==> src/rtl/mem_ctl_mem_responder.sv <==
// Memory-side responder for the mem_write/mem_read/mem_done four-phase handshake.
// The request lines are synchronised into clk. After a fixed access latency the
// responder writes or reads an internal register-file array. It then holds
// mem_done high until the request is withdrawn. Controller-side protocol
// violations raise a sticky proto_err flag.
module mem_ctl_mem_responder #(
  parameter int ADDR_W      = 4,
  parameter int DATA_W      = 8,
  parameter int LATENCY     = 2,
  parameter int SYNC_STAGES = 2
) (
  input  logic              clk,
  input  logic              rst,
  input  logic              mem_write,
  input  logic              mem_read,
  input  logic [ADDR_W-1:0] addr,
  input  logic [DATA_W-1:0] wdata,
  output logic              mem_done,
  output logic [DATA_W-1:0] rdata,
  output logic              proto_err
);

  localparam int DEPTH = 2 ** ADDR_W;
  localparam int CNT_W = (LATENCY > 1) ? $clog2(LATENCY) : 1;

  typedef enum logic [1:0] {
    ST_IDLE = 2'd0,
    ST_BUSY = 2'd1,
    ST_DONE = 2'd2,
    ST_HOLD = 2'd3
  } state_t;

  logic [SYNC_STAGES-1:0] wr_sync_r;
  logic [SYNC_STAGES-1:0] rd_sync_r;
  logic                   wr_s;
  logic                   rd_s;

  state_t                 state_r;
  state_t                 state_nxt_s;
  logic [CNT_W-1:0]       cnt_r;
  logic [CNT_W-1:0]       cnt_nxt_s;
  logic                   op_wr_r;       // latched operation: 1 = write, 0 = read
  logic                   op_wr_nxt_s;
  logic [ADDR_W-1:0]      addr_r;
  logic [ADDR_W-1:0]      addr_nxt_s;
  logic [DATA_W-1:0]      wdata_r;
  logic [DATA_W-1:0]      wdata_nxt_s;
  logic                   done_nxt_s;
  logic [DATA_W-1:0]      rdata_nxt_s;
  logic                   perr_nxt_s;
  logic                   arr_we_s;
  logic                   req_lat_s;
  logic                   other_s;

  logic [DATA_W-1:0]      mem_r [DEPTH];

  // Request synchroniser: shift the asynchronous request levels into clk.
  always_ff @(posedge clk or negedge rst) begin
    if (!rst) begin
      wr_sync_r <= {SYNC_STAGES{1'b0}};
      rd_sync_r <= {SYNC_STAGES{1'b0}};
    end else begin
      wr_sync_r <= {wr_sync_r[SYNC_STAGES-2:0], mem_write};
      rd_sync_r <= {rd_sync_r[SYNC_STAGES-2:0], mem_read};
    end
  end

  assign wr_s      = wr_sync_r[SYNC_STAGES-1];
  assign rd_s      = rd_sync_r[SYNC_STAGES-1];
  // The request that started the access, and the one that must stay quiet.
  assign req_lat_s = op_wr_r ? wr_s : rd_s;
  assign other_s   = op_wr_r ? rd_s : wr_s;

  // State register plus the registered outputs and the latched request fields.
  always_ff @(posedge clk or negedge rst) begin
    if (!rst) begin
      state_r   <= ST_IDLE;
      cnt_r     <= {CNT_W{1'b0}};
      op_wr_r   <= 1'b0;
      addr_r    <= {ADDR_W{1'b0}};
      wdata_r   <= {DATA_W{1'b0}};
      mem_done  <= 1'b0;
      rdata     <= {DATA_W{1'b0}};
      proto_err <= 1'b0;
    end else begin
      state_r   <= state_nxt_s;
      cnt_r     <= cnt_nxt_s;
      op_wr_r   <= op_wr_nxt_s;
      addr_r    <= addr_nxt_s;
      wdata_r   <= wdata_nxt_s;
      mem_done  <= done_nxt_s;
      rdata     <= rdata_nxt_s;
      proto_err <= perr_nxt_s;
    end
  end

  // Next-state logic of the handshake FSM.
  always_comb begin
    state_nxt_s = state_r;
    case (state_r)
      ST_IDLE: begin
        if (wr_s ^ rd_s)      state_nxt_s = ST_BUSY;
        else if (wr_s & rd_s) state_nxt_s = ST_HOLD;
        else                  state_nxt_s = ST_IDLE;
      end
      ST_BUSY: begin
        if (!req_lat_s)                    state_nxt_s = ST_IDLE;
        else if (cnt_r == CNT_W'(0))       state_nxt_s = ST_DONE;
        else                               state_nxt_s = ST_BUSY;
      end
      ST_DONE: begin
        if (!req_lat_s) state_nxt_s = ST_IDLE;
        else            state_nxt_s = ST_DONE;
      end
      ST_HOLD: begin
        if (!wr_s && !rd_s) state_nxt_s = ST_IDLE;
        else                state_nxt_s = ST_HOLD;
      end
      default: state_nxt_s = ST_IDLE;
    endcase
  end

  // Output and datapath next values; the array is written only on the completing edge.
  always_comb begin
    cnt_nxt_s   = cnt_r;
    op_wr_nxt_s = op_wr_r;
    addr_nxt_s  = addr_r;
    wdata_nxt_s = wdata_r;
    done_nxt_s  = mem_done;
    rdata_nxt_s = rdata;
    perr_nxt_s  = proto_err;
    arr_we_s    = 1'b0;
    case (state_r)
      ST_IDLE: begin
        done_nxt_s = 1'b0;
        if (wr_s ^ rd_s) begin
          op_wr_nxt_s = wr_s;
          addr_nxt_s  = addr;
          wdata_nxt_s = wdata;
          cnt_nxt_s   = CNT_W'(LATENCY - 1);
        end else if (wr_s & rd_s) begin
          perr_nxt_s = 1'b1;
        end else begin
          cnt_nxt_s = cnt_r;
        end
      end
      ST_BUSY: begin
        if (!req_lat_s) begin
          perr_nxt_s = 1'b1;
        end else begin
          if (other_s) begin
            perr_nxt_s = 1'b1;
          end else begin
            perr_nxt_s = proto_err;
          end
          if (cnt_r == CNT_W'(0)) begin
            done_nxt_s = 1'b1;
            if (op_wr_r) begin
              arr_we_s = 1'b1;
            end else begin
              rdata_nxt_s = mem_r[addr_r];
            end
          end else begin
            cnt_nxt_s = cnt_r - CNT_W'(1);
          end
        end
      end
      ST_DONE: begin
        if (other_s) begin
          perr_nxt_s = 1'b1;
        end else begin
          perr_nxt_s = proto_err;
        end
        if (!req_lat_s) begin
          done_nxt_s = 1'b0;
        end else begin
          done_nxt_s = 1'b1;
        end
      end
      ST_HOLD: begin
        done_nxt_s = 1'b0;
      end
      default: begin
        done_nxt_s = 1'b0;
      end
    endcase
  end

  // Register-file array: cleared on reset, written on the completing edge of a write.
  always_ff @(posedge clk or negedge rst) begin
    if (!rst) begin
      for (int i = 0; i < DEPTH; i++) begin
        mem_r[i] <= {DATA_W{1'b0}};
      end
    end else if (arr_we_s) begin
      mem_r[addr_r] <= wdata_r;
    end else begin
      mem_r[addr_r] <= mem_r[addr_r];
    end
  end

endmodule

==> config.mk <==
export PLATFORM = ihp-sg13g2
export DESIGN_NAME = mem_ctl_mem_responder
export DESIGN_NICKNAME = d
export VERILOG_FILES = /design/src/rtl/mem_ctl_mem_responder.sv
export SDC_FILE = /design/constraint.sdc
export NUM_CORES = 1
export LEC_CHECK = 0
export BUFFER_PORTS_ARGS = -buffer_cell sg13g2_buf_2
export CAP_MARGIN = 5
export CORE_MARGIN = 20
export CORE_UTILIZATION = 55
export CTS_BUF_LIST = sg13g2_buf_4
export CTS_CLUSTER_DIAMETER = 40
export DETAILED_ROUTE_END_ITERATION = 16
export GPL_TIMING_DRIVEN = 0
export PLACE_DENSITY = 0.75
export SLEW_MARGIN = 20
export SYNTH_ARGS = -nofsm -noshare
export SYNTH_HDL_FRONTEND = slang
export SYNTH_SLANG_ARGS = --single-unit
==> constraint.sdc <==
create_clock -name clk -period 2.3 [get_ports clk]
set_input_delay 0.345 -clock clk [delete_from_list [all_inputs] [get_ports clk]]
set_output_delay 0.345 -clock clk [all_outputs]
set_load 0.01 [all_outputs]
Word level (Yosys, flattened, before mapping). Cells that the tools add are included.

Add/sub/neg operators: 1. $lt $le $gt $ge: 2. Equality and inequality tests: 8. Muxes and demuxes: 34. Bitwise logic cells: 5. Reductions and logical operators: 13.

Operators by type and width (count): 128-bit bitwise mux (2); 128-bit 2-to-1 mux (1); 8-bit binary-select mux with 4-bit select (1); 8-bit demux with 4-bit select (1); 8-bit 2-to-1 mux (3); 1-bit 2-to-1 mux (16); 2-bit 2-to-1 mux (6); 2-bit inequality test, second input constant (5); 2-bit case mux with 4 select lines (1); 1-bit case mux with 3 select lines (2); 3-bit AND reduction (2); 5-bit >= comparator, second input constant (1); 5-bit by 1-bit < comparator with 1-bit output, second input constant (1); 4-bit inverter with 5-bit output (1); 2-bit equality test, second input constant (2); 2-bit AND reduction (2); 4-bit AND reduction (1); 3-bit nonzero test (1); 2-bit by 1-bit equality test with 1-bit output, second input constant (1); 1-bit logical AND (2); 1-bit logical NOT (2); 2-bit logical NOT (1); 1-bit inverter (2); 1-bit case mux with 2 select lines (1); 5 further kinds (5).

Register bits after elaboration: 158. Input bits: 16.

Longest topological paths before layout. Gate-level depths: netlist of the first run.

Depth after elaboration: 7. Depth in mapped cells: 9. Gate-level depth less buffers: 5.

Worst setup path before layout of the first run. Ideal clock, no wire load.

Kind: reg-to-reg. Start point: register addr_r[0]. End point: register mem_r[88] (netlist bit). Setup time: 122 ps. Data arrival time: 1078 ps. Setup slack: 1100 ps. Stages on the path, launching flop included: 9. Buffers on the path: 3. Clock period less this slack: 1200 ps. Cell sequence: dfrbpq_1 > buf_8 > buf_4 > mux2_2 > mux4_1 > nand2b_1 > nand3_1 > buf_4 > mux2_1.

Longest elaborated chain between the ends: 7.

Ends and longest elaborated chain: from (decl) (RTL line 44) `logic [ADDR_W-1:0] addr_r;`; from (signal assigned) (RTL line 80) `addr_r <= {ADDR_W{1'b0}};`; from (signal assigned) (RTL line 89) `addr_r <= addr_nxt_s;`; 4-bit inverter with 5-bit output (implied by the code) (*) (RTL line 196, 198); 5-bit >= comparator (implied by the code) / 5-bit by 1-bit < comparator with 1-bit output (equally long branches) (RTL line 196, 198); 1-bit logical AND (implied by the code) (RTL line 196, 198); 8-bit 2-to-1 mux (implied by the code) (RTL line 196, 198); 8-bit demux with 4-bit select (RTL line 196, 198); 128-bit bitwise mux (on tied branches) (RTL line 198, 196); 128-bit 2-to-1 mux (*) (RTL line 195) `end else if (arr_we_s) begin`; to (signal, indexed assignment) (RTL line 193) `mem_r[i] <= {DATA_W{1'b0}};`; to (signal, indexed assignment) (RTL line 196) `mem_r[addr_r] <= wdata_r;`; to (signal, indexed assignment) (RTL line 198) `mem_r[addr_r] <= mem_r[addr_r];`; to (decl) (RTL line 55) `logic [DATA_W-1:0] mem_r [DEPTH];`.

Mark *: on every way between the ends. The rest lies on a longest branch, timed or not. The select of a mux whose other input is x is not followed. A chain may end at the register's enable or synchronous reset.

Worst setup path in the final report of the first run.
Start point: register addr_r[0]. End point: register mem_r[26] (netlist bit).

The elaborated chain is that of the path after synthesis.

==> results.yml, run 1 <==
status:
  status: "finished, violations left"
  violations: "max-fanout violations"
sta:
  worst_slew_pin_slew_ns: 0.469
  setup_viol: 0
  postLayoutSetupSlackWorst_ns: 0.313
  fin_crit_sh: 0.864
  rsz0062_at_grt: "no"
  fanout_violations: 1
  holdWs_ns: 0.139
  hold_viol_final: 0
  period_minus_slack_ns: 1.99
  finClkSkew_ns: 0.0120
  drv_slew: 0
  max_slew_margin: 0.813
  max_freq_ghz: 0.503
floorplan:
  die_area_um2: 40100
  die_x_um: 200
  core-area_um2: 24800
  fp-row-count: 41
  tap_cells: 0
  ios: 26
  start_util: 0.571
  die_h_um: 200
cts:
  cts_sinks: 158
  clock_latency_ns: 0.40
  cts_tree: "built"
  numCtsBuffers: 49
  cts_root_buf: "buf_4"
  clk_pin_slew_ns: 0.04
  htreeDepth: 5
  cts_max_path_buffers: 3
  ctsHoldBuffers: 0
  cts.repair.resized: 0
  postCtsSetupRepairBufs: 0
logic_synthesis:
  synth_comb_area_leader: "multiplexers"
  synthTopCellsByCount: "dfrbpq_1, mux2_1, nor2_1"
  synthDominantCellAreaShare: 0.548
  ys_seq_area_frac: 0.548
  syn_nets: 658
  ys_types: 29
  synthCells: 642
  yosysTopAreaCell: "dfrbpq_1"
  synth_area_um2: 14100
  yosysMostFrequentCell: "dfrbpq_1"
  synthSimpleGateAreaFrac: 0.0995
  synth_compound_area_frac: 0.0608
  synth_seq_cells: 158
  synth_mux_area_frac: 0.225
  synth_warnings: 1
  synthXorXnorAreaFrac: 0.00103
  synthTopCellsByArea: "dfrbpq_1, mux2_1, mux4_1, a21oi_1, nor2_1"
  syn_area_per_cell_um2: 22.0
  synth_ff_type: "dfrbpq_1"
place:
  io_buffers: 25
  post-dp-hpwl_um: 18800
  dp_cells: 720
  dp_slack_ns: 0.287
  routabilityCongestion: 0.457
detailed_routing:
  wirelength_um: 25300
  drcViolationCount: 0
  drt-initial-drc-count: 257
  ant_nets: 0
  dr.pass1.iters: 4
  vias: 5233
  avgRoutedWirePerCell_um: 32.8
  via_per_inst: 6.77
worst_setup_path:
  worstSetupPathType: "register to register"
  path_buf_inv: 5
  crit_path_max_incr_delay_ns: 0.25
  critPathTopFamily: "buffers and inverters"
  cp.arrival_ns: 2.27
  path_cells: "buf_8 -> buf_1 -> buf_4 -> buf_1 -> mux2_1 -> mux4_1 -> nand2b_1 -> nand3_1 -> buf_4 -> mux2_1"
  worstPathMaxFanout: 8
  end_kind: "register"
  crit_required_ns: 2.58
  cpMaxStageDelayCell: "buf_1"
  worstSetupStartpointType: "register"
global_route:
  grt-ovfl-total: 0
  grt_usage: 0.0871
  grt_pass1_wl_um: 39300
  grt_pass1_vias: 5625
  grt_max_degree: 17
  antenna_found_initial: 0
min_path:
  hold_path.class: "primary input to register"
final_layout:
  areaGrowthSynthToFinish_pct: 9.66
  fillers: 1171
  drive_gt1_frac: 0.182
  post-route-util: 0.626
  instances_no_fill: 773
  n_antenna_cell: 0
  nets: 789
power:
  p_per_area_nw_per_um2: 748
  p_leak_uw: 0.691
  irDropWorstVdd_v: 0.00659
  power.total_uw: 11600
job:
  drv_cap: 0
## power breakdown
part           internal (uW)  switching [uW]
combinational           2390            2110
sequential              5270             373
clock                    780             681
## through the flow
step / area, um2 / TNS, ns
floorplan: 14100 / 0
global placement: 14400 / -12.56
detailed placement: 14700 / 0
CTS: 15500 / 0
global route: 15500 / 0
finish: 15500 / 0
## registers in the layout (all words and copies together), names as in the netlist
register   count
rd_sync_r      2
cnt_r          1
addr_r         4
rdata          8
proto_err      1
op_wr_r        1
mem_r        128
wdata_r        8
wr_sync_r      2
state_r        2
mem_done       1
## layout make-up
class / count / area [um2] / share of cell area
Clock inverter: 2 / 10.9 / 0.000702
Timing Repair Buffer: 80 / 644 / 0.0415
Sequential cell: 158 / 7740 / 0.499
Clock buffer: 49 / 711 / 0.0459
Buffer: 63 / 918 / 0.0592
Inverter: 4 / 21.8 / 0.00140
Multi-Input combinational cell: 417 / 5460 / 0.352
## path summary, 6_finish.rpt
kind	startpoint	end	slack, ns	cells after the start
setup / recovery	addr_r[0]	mem_r[26]	0.31	10
hold / removal	addr[3]	addr_r[3]	0.14	2
setup reg to reg	addr_r[0]	mem_r[26]	0.31	10
hold reg to reg	wr_sync_r[0]	wr_sync_r[1]	0.20	0
max in group asynchronous	rst	mem_r[51]	1.21	5
min in group asynchronous	rst	mem_r[91]	0.47	3
## kinds of logic (layout without fill, tap and decap cells)
group | Yosys count | in the layout
compound gates | 94 | 94
flops | 158 | 158
buf+inv | 67 | 198
xor+xnor | 1 | 1
simple gates | 165 | 165
mux | 157 | 157
## routing by layer
layer   part of all wire  track usage  vias up  routed length (um)
Metal1                 -            -     2626                   -
Metal4             0.040      0.00624        2                1010
Metal5            0.0021     0.000705        -                  52
Metal3              0.46        0.142      110               11800
Metal2              0.49        0.207     2495               12500
## cell usage in the layout (no fill, tap or decap), types with 34 or more instances in the layout
| cell | count |
|---|---|
| a21oi_1 | 57 |
| buf_1 | 68 |
| buf_2 | 34 |
| buf_4 | 75 |
| dfrbpq_1 | 158 |
| mux2_1 | 137 |
| nand2_1 | 39 |
| nor2_1 | 58 |
| o21ai_1 | 35 |
(Power assumes the default switching activity.)
==> inputs of run 2 (changes only) <==
--- a/config.mk
+++ b/config.mk
@@ -14,6 +14,7 @@
 export DETAILED_ROUTE_END_ITERATION = 16
 export GPL_TIMING_DRIVEN = 0
 export PLACE_DENSITY = 0.75
+export REMOVE_ABC_BUFFERS = 1
 export SLEW_MARGIN = 20
 export SYNTH_ARGS = -nofsm -noshare
 export SYNTH_HDL_FRONTEND = slang
==> run 2 against run 1 <==
Largest power group unchanged; largest cell class unchanged; die area unchanged; global-route usage decreased by 0.36 points; the run still ends with max-fanout violations unresolved; critical path depth decreased by 2; flip-flop and latch count unchanged.
==> results.yml, run 2 (synthesis results as in run 1) <==
floorplan:
  fp-row-count: 41
  die_x_um: 200
  ios: 26
  die_area_um2: 40100
  tap_cells: 0
  core-area_um2: 24800
  start_util: 0.571
  die_h_um: 200
power:
  irDropWorstVdd_v: 0.00703
  p_sw_frac: 0.272
  power.share.sequential: 0.521
  p_leak_uw: 0.728
  power.total_uw: 10800
  p_switching_uw: 2950
  combPwrFrac: 0.345
  internal_power_uw: 7890
  p_per_area_nw_per_um2: 736
  clock_power_share: 0.134
final_layout:
  n_antenna_cell: 0
  top_register: "mem_r"
  nets: 743
  post-route-util: 0.594
  areaGrowthSynthToFinish_pct: 4.09
  drive_gt1_frac: 0.129
  largest_reg_flops: 128
  most-common-layout-cells: "dfrbpq_1, mux2_1, buf_1, nor2_1, a21oi_1"
  final_common_cell: "dfrbpq_1"
  fin_area_um2: 14700
  instances_no_fill: 727
  top_regs: "mem_r (128), rdata (8), wdata_r (8)"
sta:
  setup_viol: 0
  fin_crit_sh: 0.918
  max_slew_margin: 0.724
  worst_slew_pin_slew_ns: 0.692
  max_freq_ghz: 0.474
  fin_setup_tns_ns: 0
  rsz0062_at_grt: "no"
  finClkSkew_ns: 0.0182
  hold_viol_final: 0
  fanout_violations: 1
  period_minus_slack_ns: 2.11
  drv_slew: 0
place:
  dp_cells: 674
  postPlaceCellArea_um2: 14000
  post-dp-hpwl_um: 17300
  routabilityCongestion: 0.475
  io_buffers: 25
detailed_routing:
  wirelength_um: 24200
  vias: 5102
  ant_nets: 0
  avgRoutedWirePerCell_um: 33.3
  via_per_inst: 7.02
  drcViolationCount: 0
  drt-initial-drc-count: 206
  dr.pass1.iters: 4
min_path:
  hold_path.class: "primary input to register"
worst_setup_path:
  cp.arrival_ns: 2.38
  regToRegSetupSlack_ns: 0.19
  worstSetupStartpointType: "register"
  worstPathMaxFanout: 8
  end_kind: "register"
  crit_required_ns: 2.57
  worstSetupPathType: "register to register"
status:
  status: "finished, violations left"
  violations: "max-fanout violations"
global_route:
  grt_usage: 0.0834
  grt_pass1_wl_um: 37700
  grt_max_degree: 17
  grt-ovfl-total: 0
  grt_pass1_vias: 5412
  antenna_found_initial: 0
cts:
  cts_max_path_buffers: 3
  clock_latency_ns: 0.40
  cts_tree: "built"
  cts_root_buf: "buf_4"
  htreeDepth: 5
  clk_pin_slew_ns: 0.04
  cts_sinks: 158
  numCtsBuffers: 49
job:
  drv_cap: 0
-- run 2: cell types whose count changed in the layout (fill, tap and decap cells not counted) --
| cell | delta |
|---|---|
| buf_1 | +2 |
| buf_16 | -2 |
| buf_2 | -9 |
| buf_4 | -26 |
| buf_8 | -11 |
| nor3_1 | -1 |
| nor3_2 | +1 |
-- run 2: power by group through the flow --
stage          clock network [uW]  logic, uW  registers, uW
3_3_place_gp                    0       3360           5980
6_report                     1450       3740           5640
2_1_floorplan                   0       2640           5780
3_5_place_dp                    0       3690           5680
5_1_grt                      1590       4040           5720
4_1_cts                      1460       3720           5640
-- run 2: final timing paths --
check / from / end / depth (start not counted)
setup reg to reg: addr_r[0] / mem_r[25] / 8
setup / recovery: addr_r[0] / mem_r[25] / 8
max in group asynchronous: rst / mem_r[113] / 5
hold / removal: wdata[3] / wdata_r[3] / 2
min in group asynchronous: rst / mem_r[99] / 2
hold reg to reg: rd_sync_r[0] / rd_sync_r[1] / 0
-- run 2: worst max-delay path, cell delays in order (launching register included) --
cell and delay (ns):
dfrbpq_1 0.18, buf_1 0.20, buf_1 0.28, buf_1 0.29, mux2_1 0.22, mux4_1 0.25, nand2b_2 0.05, nand3_1 0.31
mux2_1 0.21
-- run 2: what timing repair did --
item / CTS / global route
setup endpoints to repair: 0 / 1
hold buffers: 0 / 2
gates resized for setup: 0 / 1
setup buffers: 0 / 0
endpoints found under the hold margin: 0 / 2
-- run 2: area by class of cell --
type / instances / area [um2]
clock inverters: 2 / 10.9
inverters: 4 / 21.8
clock buffers: 49 / 711
fillers: 1195 / 10100
repair buffers: 97 / 767
multi-input cells: 417 / 5460
flip-flops and latches: 158 / 7740
-- run 2: through the flow --
step                      worst slack (ns)  hold slack, ns
final                                0.188           0.142
after global routing                0.0251          0.0920
after CTS                            0.131          0.0212
after detailed placement             0.150           0.187
after global placement              -0.811           0.188
after floorplan                     0.0692           0.184
-- run 2: layer usage --
metal | GRT usage | vias to the layer above | wire length (um)
Metal1 | - | 2526 | -
Metal2 | 0.207 | 2458 | 12800
Metal3 | 0.132 | 118 | 10700
Metal4 | 0.00301 | 0 | 650
Metal5 | 0 | - | 0
==> inputs of run 3 (changes only) <==
--- a/config.mk
+++ b/config.mk
@@ -7,7 +7,6 @@
 export LEC_CHECK = 0
 export BUFFER_PORTS_ARGS = -buffer_cell sg13g2_buf_2
 export CAP_MARGIN = 5
-export CORE_MARGIN = 20
 export CORE_UTILIZATION = 55
 export CTS_BUF_LIST = sg13g2_buf_4
 export CTS_CLUSTER_DIAMETER = 40
==> run 3 against run 2 <==
Design area rose by 0.30%; core utilization fell by 1.2 points; largest cell class unchanged; wire length fell by 0.87%; critical path type unchanged; critical endpoint is now mem_r[2]; power barely moved; flip-flop and latch count did not move; combinational power barely moved; the flow still finishes with violations (max-fanout violations).
==> results.yml, run 3 (synthesis results as in run 1) <==
detailed_routing:
  wl_metal4_um: 1120
  drcViolationCount: 0
  dr.pass1.iters: 4
  drt-initial-drc-count: 292
  via_per_inst: 7.06
  wl_metal2_um: 12200
  wirelength_um: 24000
  ant_nets: 0
  wl_metal3_um: 10700
  avgRoutedWirePerCell_um: 32.8
  vias: 5167
place:
  routabilityCongestion: 0.497
  post-dp-hpwl_um: 17200
  io_buffers: 25
  dp_slack_ns: 0.105
  dp_cells: 677
  postPlaceCellArea_um2: 14000
power:
  irDropWorstVdd_v: 0.00675
  p_per_area_nw_per_um2: 734
  p_leak_uw: 0.760
sta:
  finClkSkew_ns: 0.0121
  hold_viol_final: 0
  fanout_violations: 1
  postLayoutSetupSlackWorst_ns: 0.188
  fin_setup_tns_ns: 0
  max_slew_margin: 0.612
  max_freq_ghz: 0.474
  setup_viol: 0
  rsz0062_at_grt: "no"
  drv_slew: 0
  fin_crit_sh: 0.918
  worst_slew_pin_slew_ns: 0.972
  period_minus_slack_ns: 2.11
cts:
  clock_latency_ns: 0.39
  cts_sinks: 158
  htreeDepth: 5
  clk_pin_slew_ns: 0.04
  cts_root_buf: "buf_4"
  cts.repair.resized: 0
  numCtsBuffers: 49
  cts_tree: "built"
  cts_max_path_buffers: 3
final_layout:
  largest_reg_flops: 128
  instances_no_fill: 732
  fin_area_um2: 14800
  fillers: 1246
  top_register: "mem_r"
  most-common-layout-cells: "dfrbpq_1, mux2_1, buf_1, nor2_1, a21oi_1"
  final_common_cell: "dfrbpq_1"
  drive_gt1_frac: 0.130
  top_regs: "mem_r (128), rdata (8), wdata_r (8)"
  areaGrowthSynthToFinish_pct: 4.40
  nets: 748
  n_antenna_cell: 0
floorplan:
  core-area_um2: 25400
  ios: 26
  fp-row-count: 42
  tap_cells: 0
  die_area_um2: 38100
  die_x_um: 195
  die_h_um: 195
  start_util: 0.557
worst_setup_path:
  r2r_start: "addr_r[0]"
  worstPathMaxFanout: 8
  cpMaxStageDelayCell: "buf_1"
  cp.arrival_ns: 2.38
  end_kind: "register"
  crit_required_ns: 2.57
  worstSetupStartpointType: "register"
  crit_path_max_incr_delay_ns: 0.28
  crit_start: "addr_r[0]"
  path_cells: "buf_1 -> buf_1 -> buf_1 -> buf_1 -> mux2_1 -> mux4_1 -> nand2b_2 -> nand3_1 -> mux2_1"
  worstSetupPathType: "register to register"
  worst_path_most_repeated_cell: "buf_1"
global_route:
  grt_pass1_vias: 5436
  grt_max_degree: 17
  grt_usage: 0.0860
  grt-ovfl-total: 0
  grt_pass1_wl_um: 37800
  antenna_found_initial: 0
status:
  status: "finished, violations left"
  violations: "max-fanout violations"
min_path:
  hold_path.class: "primary input to register"
  min_from: "wdata[1]"
job:
  drv_cap: 0
==> run 3: layer usage <==
metal,vias up,share of wire,global-route usage
Metal1,2528,-,-
Metal2,2477,0.51,0.215
Metal5,-,0.00092,0
Metal3,155,0.44,0.135
Metal4,7,0.047,0.00290
==> run 3: area by class of cell <==
type                       instances  area [um2]  area share
clock inverter                     2        10.9    0.000738
multi-input combinational        417        5460       0.370
sequential                       158        7740       0.524
inverter                           4        21.8     0.00148
timing repair buffer             102         818      0.0554
clock buffer                      49         711      0.0482
==> run 3: what timing repair did <==
action | in CTS | in global routing
setup endpoints to repair | 0 | 9
hold endpoints to repair | 0 | 2
setup buffers | 0 | 2
hold buffers | 0 | 2
==> run 3: final timing paths <==
| path | end | slack, ns | cells past startpoint |
|---|---|---|---|
| worst max-delay path | mem_r[2] | 0.19 | 9 |
| worst min-delay path | wdata_r[1] | 0.15 | 2 |
| worst max register to register | mem_r[2] | 0.19 | 9 |
| worst min register to register | rd_sync_r[1] | 0.20 | 0 |
| max in group asynchronous | mem_r[64] | 1.17 | 5 |
| min in group asynchronous | mem_r[63] | 0.52 | 3 |
==> run 3: critical path: cells and delay by family (launching register included) <==
kind,cells,cell delay [ns]
buf+inv,4,0.85
simple gates,2,0.30
flops,1,0.18
mux,3,0.66
==> run 3: power breakdown <==
| part | switching [uW] | internal [uW] |
|---|---|---|
| clock network | 668 | 779 |
| logic | 1860 | 1880 |
| registers | 376 | 5260 |
==> run 3: stage by stage <==
step           total power (uW)   util  hold slack, ns
2_1_floorplan              8420      -           0.184
3_3_place_gp               9290  0.530           0.186
3_5_place_dp               9360  0.551           0.186
4_1_cts                   10800  0.579          0.0249
5_1_grt                   11400  0.582           0.103
6_report                  10800  0.582           0.150
